===== config.mk =====
export PLATFORM = ihp-sg13g2
export DESIGN_NAME = button_conditioner
export DESIGN_NICKNAME = d
export VERILOG_FILES = /design/src/rtl/button_pkg.sv /design/src/rtl/debounce_ch.sv /design/src/rtl/button_conditioner.sv
export SDC_FILE = /design/constraint.sdc
export NUM_CORES = 1
export LEC_CHECK = 0
export ABC_AREA = 1
export BUFFER_PORTS_ARGS = -buffer_cell sg13g2_buf_2
export CORE_UTILIZATION = 50
export CTS_BUF_LIST = sg13g2_buf_16
export DETAILED_ROUTE_END_ITERATION = 6
export HOLD_SLACK_MARGIN = 0.12
export MAX_ROUTING_LAYER = Metal4
export PLACE_DENSITY = 0.75
export REMOVE_ABC_BUFFERS = 1
export SETUP_SLACK_MARGIN = 0.3
export SYNTH_ARGS = -nofsm -noshare
export SYNTH_HDL_FRONTEND = slang
export SYNTH_HIERARCHICAL = 1
export SYNTH_SLANG_ARGS = --single-unit

===== constraint.sdc =====
create_clock -name clk -period 1.7 [get_ports clk]
set_input_delay 0.085 -clock clk [delete_from_list [all_inputs] [get_ports clk]]
set_output_delay 0.085 -clock clk [all_outputs]
set_load 0.05 [all_outputs]

===== src/rtl/button_pkg.sv =====
// Shared types and constants for the pushbutton conditioner.
// Auto-repeat is compiled in only when BUTTON_AUTOREPEAT_EN is defined.
package button_pkg;

  typedef enum logic [1:0] {
    REL = 2'd0,
    PW  = 2'd1,
    PRS = 2'd2,
    RW  = 2'd3
  } db_state_e;

  localparam int DB_CYCLES_DEF  = 1048576;
  localparam int REP_DELAY_DEF  = 16777216;
  localparam int REP_PERIOD_DEF = 4194304;

  // Shortened timing so simulations finish in a few thousand cycles
  localparam int SIM_DB_CYCLES  = 8;
  localparam int SIM_REP_DELAY  = 32;
  localparam int SIM_REP_PERIOD = 16;

  function automatic int max_i(input int a, input int b);
    return (a > b) ? a : b;
  endfunction

endpackage


===== src/rtl/debounce_ch.sv =====
// One button channel: 2-flop synchronizer, debounce FSM with stable-cycle
// counter, registered level/strobes, and auto-repeat under BUTTON_AUTOREPEAT_EN.
module debounce_ch
  import button_pkg::*;
#(
  parameter int DB_CYCLES  = DB_CYCLES_DEF,
  parameter int REP_DELAY  = REP_DELAY_DEF,
  parameter int REP_PERIOD = REP_PERIOD_DEF
) (
  input  logic clk,
  input  logic rst,
  input  logic pin_n,
  output logic level,
  output logic press,
  output logic rel
);

  localparam int CNT_W = $clog2(DB_CYCLES);

  if (DB_CYCLES < 2 || REP_DELAY < 1 || REP_PERIOD < 1) begin : g_bad_param
    $error("debounce_ch: DB_CYCLES must be >= 2 and REP_* >= 1");
  end

  logic             sync1_q, sync2_q;
  logic             s;
  db_state_e        state_q, state_d;
  logic [CNT_W-1:0] cnt_q, cnt_d;
  logic             level_q, level_d;
  logic             press_q, press_d;
  logic             rel_q, rel_d;
  logic             cnt_last;

  assign s        = ~sync2_q;
  assign cnt_last = (cnt_q == CNT_W'(DB_CYCLES - 1));

`ifdef BUTTON_AUTOREPEAT_EN
  localparam int REP_W = $clog2(max_i(max_i(REP_DELAY, REP_PERIOD), 2));
  logic [REP_W-1:0] rep_cnt_q, rep_cnt_d;
  logic             rep_first_q, rep_first_d;
  logic             rep_hit;
  assign rep_hit = rep_first_q ? (rep_cnt_q == REP_W'(REP_DELAY - 1))
                               : (rep_cnt_q == REP_W'(REP_PERIOD - 1));
`endif

  always_comb begin
    state_d = state_q;
    cnt_d   = cnt_q;
    press_d = 1'b0;
    rel_d   = 1'b0;
    unique case (state_q)
      REL: begin
        if (s) begin
          state_d = PW;
          cnt_d   = CNT_W'(1);
        end else begin
          cnt_d = '0;
        end
      end
      PW: begin
        if (!s) begin
          state_d = REL;
          cnt_d   = '0;
        end else if (cnt_last) begin
          state_d = PRS;
          cnt_d   = '0;
          press_d = 1'b1;
        end else begin
          cnt_d = cnt_q + CNT_W'(1);
        end
      end
      PRS: begin
        if (!s) begin
          state_d = RW;
          cnt_d   = CNT_W'(1);
        end else begin
          cnt_d = '0;
        end
      end
      RW: begin
        if (s) begin
          state_d = PRS;
          cnt_d   = '0;
        end else if (cnt_last) begin
          state_d = REL;
          cnt_d   = '0;
          rel_d   = 1'b1;
        end else begin
          cnt_d = cnt_q + CNT_W'(1);
        end
      end
      default: begin
        state_d = REL;
        cnt_d   = '0;
      end
    endcase

`ifdef BUTTON_AUTOREPEAT_EN
    // Counter restarts only on a fresh accept; a release bounce back into
    // PRS resumes where it left off.
    rep_cnt_d   = rep_cnt_q;
    rep_first_d = rep_first_q;
    if (state_q == PW && state_d == PRS) begin
      rep_cnt_d   = '0;
      rep_first_d = 1'b1;
    end else if (state_q == PRS && s) begin
      if (rep_hit) begin
        press_d     = 1'b1;
        rep_cnt_d   = '0;
        rep_first_d = 1'b0;
      end else begin
        rep_cnt_d = rep_cnt_q + REP_W'(1);
      end
    end
`endif

    level_d = (state_d == PRS) || (state_d == RW);
  end

  always_ff @(posedge clk) begin
    if (rst) begin
      sync1_q <= 1'b1;
      sync2_q <= 1'b1;
      state_q <= REL;
      cnt_q   <= '0;
      level_q <= 1'b0;
      press_q <= 1'b0;
      rel_q   <= 1'b0;
    end else begin
      sync1_q <= pin_n;
      sync2_q <= sync1_q;
      state_q <= state_d;
      cnt_q   <= cnt_d;
      level_q <= level_d;
      press_q <= press_d;
      rel_q   <= rel_d;
    end
  end

`ifdef BUTTON_AUTOREPEAT_EN
  always_ff @(posedge clk) begin
    if (rst) begin
      rep_cnt_q   <= '0;
      rep_first_q <= 1'b1;
    end else begin
      rep_cnt_q   <= rep_cnt_d;
      rep_first_q <= rep_first_d;
    end
  end
`endif

  assign level = level_q;
  assign press = press_q;
  assign rel   = rel_q;

endmodule


===== src/rtl/button_conditioner.sv =====
// Pushbutton front end: N_BTN independent debounce channels plus an any_press OR.
// Optional auto-repeat is enabled by defining BUTTON_AUTOREPEAT_EN.
module button_conditioner
  import button_pkg::*;
#(
  parameter int N_BTN      = 4,
  parameter int DB_CYCLES  = DB_CYCLES_DEF,
  parameter int REP_DELAY  = REP_DELAY_DEF,
  parameter int REP_PERIOD = REP_PERIOD_DEF
) (
  input  logic             clk,
  input  logic             rst,
  input  logic [N_BTN-1:0] inpulse,
  output logic [N_BTN-1:0] btn_level,
  output logic [N_BTN-1:0] btn_press,
  output logic [N_BTN-1:0] btn_release,
  output logic             any_press
);

  for (genvar i = 0; i < N_BTN; i++) begin : g_ch
    debounce_ch #(
      .DB_CYCLES (DB_CYCLES),
      .REP_DELAY (REP_DELAY),
      .REP_PERIOD(REP_PERIOD)
    ) u_ch (
      .clk  (clk),
      .rst  (rst),
      .pin_n(inpulse[i]),
      .level(btn_level[i]),
      .press(btn_press[i]),
      .rel  (btn_release[i])
    );
  end

  assign any_press = |btn_press;

endmodule


===== ihp-sg13g2_excerpts/config.mk =====
# From ihp-sg13g2/config.mk (excerpt)
# A value set with ?= is a default, which the design's own settings replace.
export DONT_USE_CELLS += \
sg13g2_lgcp_1 \
sg13g2_sighold \
sg13g2_slgcp_1 \
sg13g2_dfrbp_2
export IO_PLACER_V ?= Metal2
export IO_PLACER_H ?= Metal3
export CORE_MARGIN ?= 17.5
export PLACE_DENSITY ?= 0.65
export MIN_ROUTING_LAYER    ?= Metal2
export MAX_ROUTING_LAYER    ?= Metal5

===== ihp-sg13g2_excerpts/tech.lef =====
# From ihp-sg13g2/lef/sg13g2_tech.lef (excerpt)
LAYER Metal2
  TYPE ROUTING ;
  DIRECTION VERTICAL ;
  PITCH 0.48 ;
  WIDTH 0.20 ;
END Metal2
LAYER Metal3
  TYPE ROUTING ;
  DIRECTION HORIZONTAL ;
  PITCH 0.42 ;
  WIDTH 0.20 ;
END Metal3
LAYER Metal4
  TYPE ROUTING ;
  DIRECTION VERTICAL ;
  PITCH 0.48 ;
  WIDTH 0.20 ;
END Metal4
LAYER Metal5
  TYPE ROUTING ;
  DIRECTION HORIZONTAL ;
  PITCH 0.42 ;
  WIDTH 0.20 ;
END Metal5
# From ihp-sg13g2/lef/sg13g2_stdcell.lef (excerpt)
SITE CoreSite
  CLASS CORE ;
  SIZE 0.48 BY 3.78 ;
END CoreSite

===== ihp-sg13g2_excerpts/setRC.tcl =====
# From ihp-sg13g2/setRC.tcl (excerpt)
# Resistance in kohm and capacitance in pF, per um of wire. Final timing uses extracted values instead.
set_layer_rc -layer Metal2 -resistance 2.53519E-03 -capacitance 1.69121E-04
set_layer_rc -layer Metal3 -resistance 1.54329E-03 -capacitance 1.82832E-04
set_layer_rc -layer Metal4 -resistance 6.31424E-04 -capacitance 1.66454E-04
set_layer_rc -layer Metal5 -resistance 6.84051E-04 -capacitance 8.57431E-05
set_wire_rc -signal -resistance 2.07259E-03 -capacitance 1.73072E-04
set_wire_rc -clock -resistance 2.48603E-03 -capacitance 1.44812E-04

===== ihp-sg13g2_excerpts/cells.lib =====
/* Excerpt of the cell library that the flow read, with its values unchanged. It holds, for a
   selection of cell families, the type with the most total area after synthesis (run 1). It also
   covers part of the worst setup path after layout (run 1). Delay tables are given for some arcs of
   that path, cut to the rows and columns near its slews and loads. Other cells, attributes and
   tables are omitted. */
/* ihp-sg13g2/lib/sg13g2_stdcell_typ_1p20V_25C.lib */
library (sg13g2_stdcell_typ_1p20V_25C) {
  delay_model : table_lookup;
  capacitive_load_unit (1,pf);
  leakage_power_unit : "1pW";
  time_unit : "1ns";
  voltage_unit : "1V";
  input_threshold_pct_fall : 50;
  input_threshold_pct_rise : 50;
  nom_temperature : 25;
  nom_voltage : 1.2;
  output_threshold_pct_fall : 50;
  output_threshold_pct_rise : 50;
  slew_lower_threshold_pct_fall : 20;
  slew_lower_threshold_pct_rise : 20;
  slew_upper_threshold_pct_fall : 80;
  slew_upper_threshold_pct_rise : 80;
  operating_conditions (sg13g2_stdcell_typ_1p20V_25C) {
    process : 1;
    temperature : 25;
    voltage : 1.2;
  }
  lu_table_template (TIMING_DELAY_7x7ds1) {
    variable_1 : input_net_transition;
    variable_2 : total_output_net_capacitance;
  }
  cell (sg13g2_a21oi_2) {
    area : 14.5152;
    pin (Y) {
      direction : "output";
      function : "!((A1*A2)+B1)";
      timing () {
        related_pin : "A1";
        timing_sense : negative_unate;
        timing_type : combinational;
        cell_fall (TIMING_DELAY_7x7ds1) {
          index_1 ("0.0186, 0.0966, 0.174");
          index_2 ("0.001, 0.0468");
          values ( \
            "0.0360945, 0.133629", \
            "0.0637239, 0.17566", \
            "0.0806653, 0.212489" \
          );
        }
      }
    }
    pin (A1) {
      direction : "input";
      capacitance : 0.00581304;
      rise_capacitance : 0.00575811;
      fall_capacitance : 0.00586796;
    }
    pin (A2) {
      direction : "input";
      capacitance : 0.00608028;
      rise_capacitance : 0.00617136;
      fall_capacitance : 0.0059892;
    }
    pin (B1) {
      direction : "input";
      capacitance : 0.00564011;
      rise_capacitance : 0.00578165;
      fall_capacitance : 0.00549856;
    }
  }
  cell (sg13g2_dfrbpq_1) {
    area : 48.9888;
    cell_leakage_power : 510.516;
    pin (Q) {
      direction : "output";
      function : "IQ";
    }
    pin (CLK) {
      direction : "input";
      capacitance : 0.00276968;
      rise_capacitance : 0.00296935;
      fall_capacitance : 0.00253673;
    }
    pin (D) {
      direction : "input";
      capacitance : 0.00141962;
      rise_capacitance : 0.00140953;
      fall_capacitance : 0.00142972;
    }
    pin (RESET_B) {
      direction : "input";
      capacitance : 0.00508666;
      rise_capacitance : 0.00509659;
      fall_capacitance : 0.00507838;
    }
    ff (IQ,IQN) {
      clear : "RESET_B'";
      clocked_on : "CLK";
      next_state : "D";
    }
  }
  cell (sg13g2_dfrbpq_2) {
    area : 50.8032;
    pin (Q) {
      direction : "output";
      function : "IQ";
      timing () {
        related_pin : "CLK";
        timing_sense : non_unate;
        timing_type : rising_edge;
        cell_rise (TIMING_DELAY_7x7ds1) {
          index_1 ("0.0186, 0.0966");
          index_2 ("0.001, 0.0468, 0.078");
          values ( \
            "0.167479, 0.239245, 0.282804", \
            "0.205028, 0.276785, 0.320311" \
          );
        }
      }
    }
    pin (CLK) {
      direction : "input";
      capacitance : 0.00277906;
      rise_capacitance : 0.00297907;
      fall_capacitance : 0.00254571;
    }
    pin (D) {
      direction : "input";
      capacitance : 0.00142328;
      rise_capacitance : 0.00141333;
      fall_capacitance : 0.00143324;
    }
    pin (RESET_B) {
      direction : "input";
      capacitance : 0.00513072;
      rise_capacitance : 0.00514108;
      fall_capacitance : 0.00512209;
    }
    ff (IQ,IQN) {
      clear : "RESET_B'";
      clocked_on : "CLK";
      next_state : "D";
    }
  }
  cell (sg13g2_inv_1) {
    area : 5.4432;
    cell_leakage_power : 63.0032;
    pin (Y) {
      direction : "output";
      function : "!(A)";
    }
    pin (A) {
      direction : "input";
      capacitance : 0.00286745;
      rise_capacitance : 0.0029192;
      fall_capacitance : 0.00281571;
    }
  }
  cell (sg13g2_inv_8) {
    area : 18.144;
    pin (Y) {
      direction : "output";
      function : "!(A)";
      timing () {
        related_pin : "A";
        timing_sense : negative_unate;
        timing_type : combinational;
        cell_rise (TIMING_DELAY_7x7ds1) {
          index_1 ("0.0186, 0.0966");
          index_2 ("0.001, 0.1872, 0.312");
          values ( \
            "0.0163317, 0.0846279, 0.12808", \
            "0.0300496, 0.127015, 0.172225" \
          );
        }
      }
    }
    pin (A) {
      direction : "input";
      capacitance : 0.0224507;
      rise_capacitance : 0.0228521;
      fall_capacitance : 0.0220493;
    }
  }
  cell (sg13g2_nand2_2) {
    area : 10.8864;
    pin (Y) {
      direction : "output";
      function : "!(A*B)";
      timing () {
        related_pin : "B";
        timing_sense : negative_unate;
        timing_type : combinational;
        cell_fall (TIMING_DELAY_7x7ds1) {
          index_1 ("0.0186, 0.0966, 0.174");
          index_2 ("0.001, 0.0468");
          values ( \
            "0.0335398, 0.133185", \
            "0.0573555, 0.170153", \
            "0.0707263, 0.201703" \
          );
        }
      }
    }
    pin (A) {
      direction : "input";
      capacitance : 0.00559162;
      rise_capacitance : 0.00568422;
      fall_capacitance : 0.00549903;
    }
    pin (B) {
      direction : "input";
      capacitance : 0.00571313;
      rise_capacitance : 0.00595231;
      fall_capacitance : 0.00547395;
    }
  }
  cell (sg13g2_nor3_1) {
    area : 9.072;
    cell_leakage_power : 95.0841;
    pin (Y) {
      direction : "output";
      function : "!(A+B+C)";
    }
    pin (A) {
      direction : "input";
      capacitance : 0.00301098;
      rise_capacitance : 0.00297013;
      fall_capacitance : 0.00305182;
    }
    pin (B) {
      direction : "input";
      capacitance : 0.00302226;
      rise_capacitance : 0.00301265;
      fall_capacitance : 0.00303188;
    }
    pin (C) {
      direction : "input";
      capacitance : 0.00289876;
      rise_capacitance : 0.00297618;
      fall_capacitance : 0.00282134;
    }
  }
}

======== After elaboration in Yosys (flattened, before gate mapping) ========
Cells that the tools add are included.
cells by class
  add/sub/neg operators ................... 4
  multipliers ............................. 0
  div/mod/pow operators ................... 0
  order comparisons ....................... 0
  eq/ne operators ......................... 24
  shift operators ......................... 0
  multiplexer cells ....................... 56
  bitwise operators ....................... 12
  reductions and logical operators ........ 17
operators with widths
  cell                                                              count
  20-bit one-hot mux with 4 select lines                            4
  20-bit 2-to-1 mux                                                 12
  20-bit by 1-bit adder with 20-bit output (second input constant)  4
  20-bit == test (second input constant)                            4
  2-bit 2-to-1 mux                                                  24
  2-bit == test (second input constant)                             16
  2-bit one-hot mux with 4 select lines                             4
  3-bit OR reduction                                                8
  1-bit 2-to-1 mux                                                  12
  1-bit inverter                                                    12
  2-bit by 1-bit == test with 1-bit output (second input constant)  4
  2-bit zero test                                                   4
  1-bit logical OR                                                  4
  4-bit OR reduction                                                1
word-level totals
  register bits ........................... 108
  latch bits .............................. 0
  bits in writable memories ............... 0
  bits in read-only memories .............. 0
  input bits .............................. 6
  output and inout bits ................... 13
  memories kept ........................... 0

======== Depth between registers and ports, before layout ========
Gate-level depths: netlist (run 1).
  depth in word-level cells ............... 6
  mapped depth ............................ 12
  depth with buffers taken out ............ 12

======== Cells and area by module ========
The synthesis (run 1) kept the hierarchy.
modules (own cells, without submodules)
  module              times used  cells each  area an instance (um^2)
  debounce_ch         4           122         2073.9
  button_conditioner  1           3           32.7

======== Least setup slack after synthesis (run 1) ========
OpenSTA, ideal clock, no wires.
  path type ............................... reg2reg
  start ................................... reg g_ch[0].u_ch.cnt_q[0]
  end ..................................... reg g_ch[0].u_ch.level_q
  setup time .............................. 119 ps
  arrival ................................. 1561 ps
  data required time ...................... 1581 ps
  setup slack ............................. 20 ps
  cell stages (with the launch flop) ...... 12
  period minus slack after synthesis ...... 1680 ps
  cells stage by stage .................... dfrbpq_1 -> nand2_2 -> nor3_2 -> nand4_1 -> nor3_2 -> nand4_1 -> nor3_2 -> nand4_1 -> nor3_2 -> nand3_1 -> nand2b_1 -> nor2b_2
on the way
  cells in the longest elaborated chain, start to end .. 6
  elaborated cells on any way between the ends .. 9
  those cells by class .................... eq/ne: 3; mux: 5; reduce/logical: 1
ends and longest elaborated chain
  element                                     line                                  text
  start, declared                             debounce_ch.sv:27                     logic [CNT_W-1:0] cnt_q, cnt_d;
  start signal, assigned                      debounce_ch.sv:132                    cnt_q <= cnt_d;
  20-bit == test *                            debounce_ch.sv:34                     assign cnt_last = (cnt_q == CNT_W'(DB_CYCLES - 1));
  2-bit 2-to-1 mux, on equally long branches  debounce_ch.sv:83, debounce_ch.sv:63
  2-bit 2-to-1 mux, on equally long branches  debounce_ch.sv:80, debounce_ch.sv:60
  2-bit one-hot mux with 4 select lines *     debounce_ch.sv:50                     unique case (state_q)
  2-bit == test                               debounce_ch.sv:116                    level_d = (state_d == PRS) || (state_d == RW);
  1-bit logical OR *                          debounce_ch.sv:116
  end signal, assigned                        debounce_ch.sv:133                    level_q <= level_d;
  end, declared                               debounce_ch.sv:28                     logic level_q, level_d;
Every way passes the cells marked *; elsewhere a longest branch is shown, timed or not.
A chain may end at the register's enable or synchronous reset.

======== Worst setup path in the final report (run 1) ========
  start ................................... reg g_ch[3].u_ch.cnt_q[0]
  end ..................................... reg g_ch[3].u_ch.cnt_q[3]
on the way
  cells in the longest elaborated chain, start to end .. 4
  elaborated cells on any way between the ends .. 6
  those cells by class .................... add/sub: 1; eq/ne: 1; mux: 4
ends and longest elaborated chain
  element                                                                            line
  start, declared                                                                    debounce_ch.sv:27
  start signal, assigned                                                             debounce_ch.sv:132
  20-bit by 1-bit adder with 20-bit output / 20-bit == test (equally long branches)  debounce_ch.sv:68, debounce_ch.sv:88, debounce_ch.sv:34
  20-bit 2-to-1 mux *                                                                debounce_ch.sv:63, debounce_ch.sv:83
  20-bit 2-to-1 mux, on equally long branches                                        debounce_ch.sv:80, debounce_ch.sv:60
  20-bit one-hot mux with 4 select lines *                                           debounce_ch.sv:50
Marked as above.

======== The excerpt's cells in the synthesized netlist (run 1) ========
instances and area
  cell                           count  total area (um^2)
  dfrbpq_1                       104    5094.8
  nor3_1                         76     689.5
  inv_1                          84     457.2
  nand2_2                        9      98.0
  types not in the excerpt (14)  218    1988.6
  all cells                      491    8328.1

======== Cell delays on the worst setup path of the routed design (run 1) ========
With extracted wires. A load is pins plus wire; the timer also models wire resistance, so a delay can differ from the table's value at that load.
start of the path
  path type ............................... reg2reg
  launch clock arrival .................... 0.2117 ns
arcs
  cell      arc       transitions   input wire delay (ns)  slew at the input (ns)  fanout  output load (pF)  arc delay (ns)
  dfrbpq_2  CLK -> Q  rise -> rise  0.0000                 0.0246                  2       0.0099            0.1843
  nand2_2   B -> Y    rise -> fall  0.0001                 0.0345                  2       0.0067            0.0512
  buf_1     A -> X    fall -> fall  0.0000                 0.0345                  1       0.0067            0.0735
  buf_1     A -> X    fall -> fall  0.0001                 0.0304                  1       0.0093            0.0781
  buf_1     A -> X    fall -> fall  0.0002                 0.0378                  1       0.0063            0.0739
  buf_2     A -> X    fall -> fall  0.0001                 0.0293                  1       0.0076            0.0749
  buf_1     A -> X    fall -> fall  0.0002                 0.0250                  1       0.0032            0.0607
  buf_1     A -> X    fall -> fall  0.0000                 0.0203                  1       0.0049            0.0630
  buf_2     A -> X    fall -> fall  0.0000                 0.0248                  1       0.0092            0.0749
  buf_2     A -> X    fall -> fall  0.0002                 0.0269                  1       0.0030            0.0677
  buf_2     A -> X    fall -> fall  0.0000                 0.0189                  1       0.0031            0.0640
  buf_1     A -> X    fall -> fall  0.0000                 0.0187                  1       0.0078            0.0695
  buf_1     A -> X    fall -> fall  0.0001                 0.0331                  1       0.0064            0.0722
  buf_2     A -> X    fall -> fall  0.0001                 0.0296                  1       0.0078            0.0753
  buf_2     A -> X    fall -> fall  0.0001                 0.0253                  1       0.0071            0.0723
  buf_2     A -> X    fall -> fall  0.0001                 0.0242                  1       0.0055            0.0697
  buf_1     A -> X    fall -> fall  0.0001                 0.0221                  1       0.0036            0.0607
  buf_1     A -> X    fall -> fall  0.0000                 0.0215                  1       0.0065            0.0675
  buf_1     A -> X    fall -> fall  0.0001                 0.0294                  1       0.0067            0.0714
  buf_2     A -> X    fall -> fall  0.0001                 0.0302                  1       0.0147            0.0848
  buf_8     A -> X    fall -> fall  0.0003                 0.0347                  2       0.0387            0.0837
  inv_8     A -> Y    fall -> rise  0.0009                 0.0295                  2       0.0162            0.0241
  a21oi_2   A1 -> Y   rise -> fall  0.0002                 0.0176                  1       0.0110            0.0569
  nor3_2    A -> Y    fall -> rise  0.0002                 0.0543                  1       0.0059            0.1032
end of the path
  arrival ................................. 1.9925 ns
  data required time ...................... 1.7777 ns
  setup slack ............................. -0.2147 ns

==> reports/qor.yml, run 1 <==
core_area_um2: 16000
routedWlPerCell_um: 19.6
grt_pass1_vias: 3813
hp-class: "in2reg"
clk_path_buf_depth: 2
ir_worst_vdd_mv: 12.5
critical_path.max_stage_delay_ns: 0.18
drc: 0
ys_warn_count: 7
synthesis.area_um2: 8330
numClockSinks: 104
h-tree-depth: 4
timing_worst_setup_path_type: "reg2reg"
synthToLayoutAreaGrowth_pct: 42.9
yosysUniqueCellTypes: 18
crit_buf_inv: 20
power.total_w: 0.00554
syn-instance-count: 491
io_buffers: 18
tightest_slew_ns: 0.231
ff2ff_path_depth: 23
crit_path_end: "g_ch[3].u_ch/cnt_q[3]"
relSlewSlack_pct: 90.8
root_buffer: "buf_16"
drive_gt1_share_pct: 29.5
worstPathMaxFanout: 2
violations: "fanout limit, setup timing"
cts_inserted_buffers: 17
dr.pass1.iters: 4
wl_metal4_um: 813
post-place-ws_ns: 0.00623
ios: 19
gr-total-overflow: 0
rr_startpoint: "g_ch[3].u_ch/cnt_q[0]"
finalClockSkew_ns: 0.00423
wl_metal3_um: 5030
yosys_register_bits: 104
postLayoutCoreUtil_pct: 74.2
ys_seq_area_share_pct: 61.2
dieArea_um2: 26900
drv_fanout: 1
synthTopCellsByArea: "dfrbpq_1, nor3_1, nor2_1"
synth-main-ff-cell: "dfrbpq_1"
fill_cells: 627
clk_pin_slew_ns: 0.03
rows: 33
fin_crit_sh_pct: 113
viasPerCell: 5.09
nets: 782
maxCapViolations: 0
grt_pass1_wl_um: 22900
r2r-end: "g_ch[3].u_ch/cnt_q[3]"
wl_metal2_um: 9500
max_freq_ghz: 0.522
grt_max_degree: 17
drt_iter0_drc: 242
grt_usage_pct: 10.3
synthMostInstantiatedCell: "dfrbpq_1"
crit_path_end_kind: "flip-flop"
cp-startpoint: "g_ch[3].u_ch/cnt_q[0]"
synth_common_cells: "dfrbpq_1, inv_1, nor2_1"
start_kind: "flip-flop"
worst_slack_ns: -0.215
powerDensity_nw_per_um2: 466
cts_tree: "done"
syn_avg_cell_area_um2: 17.0
status: "finished with violations"
n_antenna_cell: 0
critPathTopFamily: "buffers and inverters"
wl_um: 15300
initial_core_util_pct: 51.9
n_tap_cell: 0
setup_viol_count_final: 29
yosysTopAreaCellShare_pct: 61.2
cp.depth: 23
die_w_um: 164
vias: 3982
antenna_found_initial: 0
clk_latency_ns: 0.21
top_layer: "Metal4"
required_ns: 1.78
crit_top_cell: "buf_1"
cp.arrival_ns: 1.99
place.gp.congestion: 0.571
dp_hpwl_um: 8620
path_cells: "nand2_2, buf_1, buf_1, buf_1, buf_2, buf_1, buf_1, buf_2, buf_2, buf_2, buf_1, buf_1, buf_2, buf_2, buf_2, buf_1, buf_1, buf_1, buf_2, buf_8, inv_8, a21oi_2, nor3_2"
hold-path-cell-count: 3
r2r_slack_ns: -0.21
min_period_ns: 1.91
finalHoldViolCount: 0
maxSlewViolCount: 0
synth_top_cell_by_area: "dfrbpq_1"
die_y_um: 164
slowest_stage: "dfrbpq_2"
final_antenna_net_count: 0
leakage_nw: 352
rsz0062_at_grt: "yes"
-- logic make-up after synthesis --
kind of cell | Yosys count | share of synthesized area [%]
and+or+nand+nor | 271 | 29.6
DFF | 104 | 61.2
other | 4 | 0.349
xor gates and xnor gates | 8 | 1.39
AOI/OAI and AO/OA | 12 | 1.31
buffers and inverters | 92 | 6.19
-- worst reg2reg max path, stage delays in order, from the launching register on --
cell	delay [ns]
dfrbpq_2	0.18
nand2_2	0.05
buf_1	0.07
buf_1	0.08
buf_1	0.07
buf_2	0.07
buf_1	0.06
buf_1	0.06
buf_2	0.07
buf_2	0.07
buf_2	0.06
buf_1	0.07
buf_1	0.07
buf_2	0.08
buf_2	0.07
buf_2	0.07
buf_1	0.06
buf_1	0.07
buf_1	0.07
buf_2	0.08
buf_8	0.08
inv_8	0.03
a21oi_2	0.06
nor3_2	0.10
-- sequential cells by signal, summed over array words and instances, names as in the netlist --
name / count
g_ch.u_ch/rel: 4
g_ch.u_ch/cnt_q: 80
g_ch.u_ch/state_q: 4
g_ch.u_ch/sync2_q: 4
g_ch.u_ch/press: 4
g_ch.u_ch/sync1_q: 4
g_ch.u_ch/level: 4
-- through the flow --
stage,hold slack (ns),area [um2],TNS [ns],std cells
after global routing,0.171,11900,-7.60,782
final,0.162,11900,-2.40,782
after global placement,0.246,9390,0,633
after detailed placement,0.250,9390,0,633
after floorplan,0.182,9000,0,583
after CTS,0.159,11200,0,756
-- worst min path at each step --
stage	end	startpoint	slack [ns]
after floorplan	g_ch[0].u_ch/sync1_q	inpulse[0]	0.18
after global placement	g_ch[1].u_ch/sync1_q	inpulse[1]	0.25
after detailed placement	g_ch[1].u_ch/sync1_q	inpulse[1]	0.25
after CTS	g_ch[0].u_ch/sync2_q	rst	0.16
after global routing	g_ch[3].u_ch/sync1_q	rst	0.17
final	g_ch[0].u_ch/sync2_q	rst	0.16
-- power breakdown --
group / total [W] / internal (W) / switching, W
clock: 0.00216 / 0.00146 / 0.000701
combinational: 0.0000609 / 0.0000167 / 0.0000442
sequential: 0.00332 / 0.00331 / 0.00000674
total: 0.00554 / 0.00479 / 0.000752
-- placed cells by master, fill, tap and decap left out --
master / netlist / layout
dfrbpq_1: 104 / 93
a21oi_2: 0 / 5
buf_1: 8 / 110
nand2b_1: 16 / 16
xnor2_1: 4 / 4
nor2_1: 84 / 63
buf_8: 0 / 8
nor4_2: 4 / 4
nor2b_2: 4 / 4
nor2_2: 2 / 23
nand4_1: 16 / 16
nand3_1: 4 / 4
xor2_1: 4 / 4
nor3_1: 76 / 36
nand2_1: 40 / 26
inv_1: 84 / 64
inv_2: 0 / 20
inv_8: 0 / 3
nor3_2: 16 / 56
tiehi: 4 / 104
inv_4: 0 / 5
nand2_2: 9 / 23
buf_2: 0 / 52
dfrbpq_2: 0 / 11
dlygate4sd3_1: 0 / 4
buf_16: 0 / 17
a21oi_1: 12 / 7
-- cell type report --
cell class                 instances  area [um2]  share of cell area (%)
clock buffer                      17         771                    6.48
inverter                          84         559                    4.70
multi-input combinational        291        3130                    26.3
tie                              104         755                    6.34
timing repair buffer             174        1520                    12.8
clock inverter                     8        43.5                   0.366
sequential                       104        5110                    43.0
-- layer usage --
layer   up-vias  track usage [%]
Metal1     2126                -
Metal2     1719             21.5
Metal3      137             9.40
Metal4        0            0.187
Metal5        -                -
-- repair_timing --
item | 4_1_cts | 5_1_grt
setup endpoints to repair | 36 | 58
hold buffers | 4 | 0
pin swaps | 23 | 48
hold endpoints to repair | 4 | 0
resized for setup | 59 | 120
setup buffers | 94 | 26
Power figures use the tool's default switching activity.
==> run 2, diff against run 1 <==
--- a/config.mk
+++ b/config.mk
@@ -12,7 +12,7 @@
 export DETAILED_ROUTE_END_ITERATION = 6
 export HOLD_SLACK_MARGIN = 0.12
 export MAX_ROUTING_LAYER = Metal4
-export PLACE_DENSITY = 0.75
+export PLACE_DENSITY = 0.72
 export REMOVE_ABC_BUFFERS = 1
 export SETUP_SLACK_MARGIN = 0.3
 export SYNTH_ARGS = -nofsm -noshare
==> constraint.sdc (replaced) <==
create_clock -name clk -period 2 [get_ports clk]
set_input_delay 0.1 -clock clk [delete_from_list [all_inputs] [get_ports clk]]
set_output_delay 0.1 -clock clk [all_outputs]
set_load 0.05 [all_outputs]
==> run 2 against run 1 <==
- register-to-register slack better by 0.13 ns
- die area unchanged
- final cell count up 3.6%
- global-route usage up 0.16 points
- the flow still finishes with violations (fanout limit, setup timing)
- critical endpoint is now g_ch[2].u_ch/cnt_q[3]
- sequential power down 15%
- via count up 7.8%
==> reports/qor.yml, run 2 (synthesis results as in run 1) <==
finalClockSkew_ns: 0.00381
crit_path_end_kind: "flip-flop"
tightest_slew_ns: 0.263
rows: 33
vias: 4293
numClockSinks: 104
hp-class: "in2reg"
nets: 810
dpl.cell_count: 609
grt_pass1_vias: 3882
die_w_um: 164
grtUsagemetal4_pct: 0.510
seqCellArea_um2: 5110
ir_worst_vdd_mv: 4.16
power.total_w: 0.00472
grt_max_degree: 17
drc: 0
violations: "fanout limit, setup timing"
rr_startpoint: "g_ch[2].u_ch/cnt_q[0]"
dieArea_um2: 26900
rsz0062_at_grt: "yes"
cts_tree: "done"
n_tap_cell: 0
cts_inserted_buffers: 17
routedWlPerCell_um: 20.7
ios: 19
final_antenna_net_count: 0
powerDensity_nw_per_um2: 387
synthToLayoutAreaGrowth_pct: 46.3
h-tree-depth: 4
place.gp.congestion: 0.576
regMostFlops: "g_ch.u_ch/cnt_q"
multi_input_area_um2: 3060
grtUsagemetal3_pct: 9.36
setup_viol_count_final: 2
clk_pin_slew_ns: 0.03
fill_cells: 602
ff2ff_path_depth: 24
worst_slack_ns: -0.0822
start_kind: "flip-flop"
drv_fanout: 1
layoutNonFillerInstCount: 810
n_antenna_cell: 0
dp_hpwl_um: 7900
drive_gt1_share_pct: 27.7
status: "finished with violations"
die_y_um: 164
hold_start: "rst"
initial_core_util_pct: 51.9
r2r-end: "g_ch[2].u_ch/cnt_q[3]"
worstPathMaxFanout: 2
min_period_ns: 2.08
fin_crit_sh_pct: 104
clk_latency_ns: 0.22
finalHoldViolCount: 0
final_common_cell: "buf_1"
grt_usage_pct: 10.4
gr-total-overflow: 0
clk_path_buf_depth: 2
busiest_layer: "Metal2"
use_metal2_pct: 21.7
required_ns: 2.08
setup_tns_ns: -0.138
timing_worst_setup_path_type: "reg2reg"
min_to: "g_ch[3].u_ch/sync1_q"
r2r_slack_ns: -0.08
viasPerCell: 5.30
drt_iter0_drc: 285
root_buffer: "buf_16"
hold-path-cell-count: 3
io_buffers: 18
wl_um: 16800
core_area_um2: 16000
max_freq_ghz: 0.480
maxCapViolations: 0
largest_register_ffs: 80
maxSlewViolCount: 0
grt_pass1_wl_um: 23300
dr.pass1.iters: 4
final_cell_mix: "buf_1, tiehi, dfrbpq_1"
cp.arrival_ns: 2.16
relSlewSlack_pct: 89.5
antenna_found_initial: 0
leakage_nw: 342
## run 2: cell count changes in the layout (fill, tap and decap cells not counted), moves of 7 or more
cell	change
nor3_2	-7
inv_1	+9
buf_8	+11
nor3_1	+7
inv_2	-7
buf_1	+11
## run 2: worst max-delay path, stage by stage (launching register included)
cell and delay [ns]:
dfrbpq_2 0.20, nand2_2 0.07, buf_1 0.07, buf_2 0.07, buf_1 0.07, buf_2 0.09, buf_8 0.08, buf_8 0.07
buf_8 0.07, buf_1 0.07, buf_1 0.07, buf_1 0.07, buf_1 0.07, buf_1 0.07, buf_1 0.06, buf_1 0.07
buf_2 0.09, buf_8 0.08, buf_8 0.07, buf_1 0.06, buf_1 0.07, buf_2 0.09, inv_2 0.05, a21oi_1 0.06
nor3_1 0.10
## run 2: per-stage QoR
step | setup WS (ns) | utilization, % | area (um2) | hold slack (ns)
floorplan | 0.320 | - | 9000 | 0.197
finish | -0.0822 | 75.9 | 12200 | 0.191
global route | -0.172 | 75.9 | 12200 | 0.220
detailed placement | 0.00493 | 57.4 | 9220 | 0.257
global placement | 0.0952 | 57.4 | 9220 | 0.256
CTS | 0.170 | 70.0 | 11200 | 0.192
## run 2: worst max-delay path by stage
stage,slack [ns],end,start,cells after the start
final,-0.08,g_ch[2].u_ch/cnt_q[3],g_ch[2].u_ch/cnt_q[0],24
after global routing,-0.17,g_ch[2].u_ch/cnt_q[3],g_ch[2].u_ch/cnt_q[0],24
after CTS,0.17,g_ch[3].u_ch/press,g_ch[3].u_ch/cnt_q[1],11
after floorplan,0.32,g_ch[0].u_ch/level,g_ch[0].u_ch/cnt_q[0],11
after detailed placement,0.005,g_ch[3].u_ch/press,g_ch[3].u_ch/cnt_q[0],10
after global placement,0.1,g_ch[3].u_ch/level,g_ch[3].u_ch/cnt_q[0],11
## run 2: area by class of cell
class | count | share of cell area, %
clock buffer | 17 | 6.33
clock inverter | 8 | 0.358
inverter | 84 | 4.28
multi-input combinational | 291 | 25.1
sequential | 104 | 41.9
tie | 104 | 6.20
timing repair buffer | 202 | 15.7
## run 2: timing repair
| item | in CTS | in global routing |
|---|---|---|
| resized for setup | 22 | 152 |
| hold buffers | 4 | 0 |
| setup endpoints to repair | 25 | 58 |
| setup buffers | 145 | 27 |
| pin swaps | 38 | 58 |
| hold endpoints to repair | 4 | 0 |
## run 2: report_power, final
| part | switching, W | total [W] | internal [W] |
|---|---|---|---|
| combinational | 0.0000396 | 0.0000537 | 0.0000141 |
| clock | 0.000604 | 0.00184 | 0.00124 |
| sequential | 0.00000635 | 0.00282 | 0.00282 |
## run 2: metal layers
| layer | routed length (um) | vias to the layer above |
|---|---|---|
| Metal2 | 9620 | 1881 |
| Metal5 | 0 | - |
| Metal3 | 5490 | 235 |
| Metal1 | - | 2177 |
| Metal4 | 1680 | 0 |
==> run 3, diff against run 2 <==
--- a/config.mk
+++ b/config.mk
@@ -8,13 +8,11 @@
 export ABC_AREA = 1
 export BUFFER_PORTS_ARGS = -buffer_cell sg13g2_buf_2
 export CORE_UTILIZATION = 50
-export CTS_BUF_LIST = sg13g2_buf_16
 export DETAILED_ROUTE_END_ITERATION = 6
 export HOLD_SLACK_MARGIN = 0.12
 export MAX_ROUTING_LAYER = Metal4
-export PLACE_DENSITY = 0.72
+export PLACE_DENSITY = 0.7
 export REMOVE_ABC_BUFFERS = 1
-export SETUP_SLACK_MARGIN = 0.3
 export SYNTH_ARGS = -nofsm -noshare
 export SYNTH_HDL_FRONTEND = slang
 export SYNTH_HIERARCHICAL = 1
==> run 3 against run 2 <==
- worst setup slack improved by 0.10 ns
- sequential cell count did not move
- highest routed layer unchanged
- the flow finishes with violations (fanout limit)
- largest power group unchanged
- first-iteration DRC count fell by 48%
==> reports/qor.yml, run 3 (synthesis results as in run 1) <==
viasPerCell: 4.82
h-tree-depth: 4
grt_usage_pct: 7.91
start_kind: "flip-flop"
die_y_um: 164
grt_max_degree: 17
n_tap_cell: 0
clk_latency_ns: 0.33
grt_pass1_wl_um: 18000
postLayoutCoreUtil_pct: 64.3
root_buffer: "buf_4"
gr-total-overflow: 0
drv_fanout: 1
critPathTopFamily: "buffers and inverters"
nets: 707
vias: 3406
ios: 19
setup_viol_count_final: 0
drive_gt1_share_pct: 12.7
finalHoldViolCount: 0
status: "finished with violations"
power.total_w: 0.00398
core_area_um2: 16000
fill_cells: 813
path_cells: "nand2_2, nor3_2, nand4_1, buf_2, buf_1, buf_1, buf_1, buf_1, buf_1, buf_1, buf_1, buf_1, buf_1, buf_1, buf_1, buf_1, buf_1, buf_1, buf_1, buf_1, buf_1, inv_1, nor2_1, nor3_1"
dp_hpwl_um: 7940
dpl.cell_count: 609
io_buffers: 18
n_antenna_cell: 0
finalClockSkew_ns: 0.00381
die_w_um: 164
worstPathMaxFanout: 3
hp-class: "reg2reg"
layoutNonFillerInstCount: 707
clk_path_buf_depth: 2
cp.arrival_ns: 2.18
max_freq_ghz: 0.505
drc: 0
powerDensity_nw_per_um2: 385
synthToLayoutAreaGrowth_pct: 24.0
slowest_stage: "dfrbpq_2"
routedWlPerCell_um: 15.8
dr.pass1.iters: 5
fin_crit_sh_pct: 99.0
place.gp.congestion: 0.585
numClockSinks: 104
maxCapViolations: 0
wl_um: 11100
rows: 33
grt_pass1_vias: 3307
initial_core_util_pct: 51.9
maxSlewViolCount: 0
rsz0062_at_grt: "yes"
relSlewSlack_pct: 92.4
final_cell_mix: "tiehi, dfrbpq_1, inv_1"
final_common_cell: "tiehi"
leakage_nw: 402
required_ns: 2.20
clk_pin_slew_ns: 0.04
dieArea_um2: 26900
largest_register_ffs: 80
timing_worst_setup_path_type: "reg2reg"
tightest_slew_ns: 0.190
cts_tree: "done"
min_period_ns: 1.98
critical_path.max_stage_delay_ns: 0.19
crit_buf_inv: 19
violations: "fanout limit"
ir_worst_vdd_mv: 6.06
cts_inserted_buffers: 17
crit_path_end_kind: "flip-flop"
crit_top_cell: "buf_1"
drt_iter0_drc: 149
regMostFlops: "g_ch.u_ch/cnt_q"
final_antenna_net_count: 0
antenna_found_initial: 0
## run 3: worst register-to-register path, delay by kind of cell (launching register included)
kind | cells | stage delay (ns)
buffers and inverters | 19 | 1.22
DFF | 1 | 0.19
and+or+nand+nor | 5 | 0.44
## run 3: through the flow
stage          setup WS, ns  hold WS (ns)  instance area (um2)  setup TNS [ns]
6_report             0.0196         0.274                10300               0
5_1_grt              -0.121         0.285                10300           -1.18
4_1_cts            0.000404         0.273                 9800               0
3_5_place_dp        0.00893         0.263                 9220               0
3_3_place_gp         0.0961         0.258                 9220               0
2_1_floorplan         0.320         0.197                 9000               0
## run 3: path summary, 6_finish.rpt
path / slack (ns) / endpoint / startpoint / depth (start not counted)
max: 0.02 / g_ch[1].u_ch/cnt_q[7] / g_ch[1].u_ch/cnt_q[1] / 24
min: 0.27 / g_ch[3].u_ch/sync2_q / g_ch[3].u_ch/sync1_q / 1
max reg2reg: 0.02 / g_ch[1].u_ch/cnt_q[7] / g_ch[1].u_ch/cnt_q[1] / 24
min reg2reg: 0.27 / g_ch[3].u_ch/sync2_q / g_ch[3].u_ch/sync1_q / 1
## run 3: power breakdown
group	total (W)	switching [W]	internal [W]
clock network	0.00111	0.000493	0.000615
logic	0.0000538	0.0000351	0.0000187
registers	0.00281	0.00000569	0.00281
total	0.00398	0.000534	0.00344
## run 3: per-layer routing
metal / vias to the layer above / wire length (um) / GRT usage, %
Metal5: - / 0 / -
Metal4: 0 / 150 / 0
Metal3: 41 / 4380 / 8.57
Metal2: 1401 / 6610 / 15.0
Metal1: 1964 / - / -
## run 3: timing repair
action / 4_1_cts / 5_1_grt
setup buffers: 0 / 64
gates resized for setup: 0 / 16
endpoints found under the setup margin: 0 / 23
hold endpoints to repair: 25 / 0
hold buffers: 9 / 0
## run 3: layout make-up
class | count | area (um2) | area share, %
clock inverters | 8 | 43.5 | 0.422
multi-input cells | 291 | 2720 | 26.4
repair buffers | 99 | 840 | 8.14
flip-flops and latches | 104 | 5110 | 49.5
tie cells | 104 | 755 | 7.31
inverters | 84 | 463 | 4.48
clock buffers | 17 | 392 | 3.80
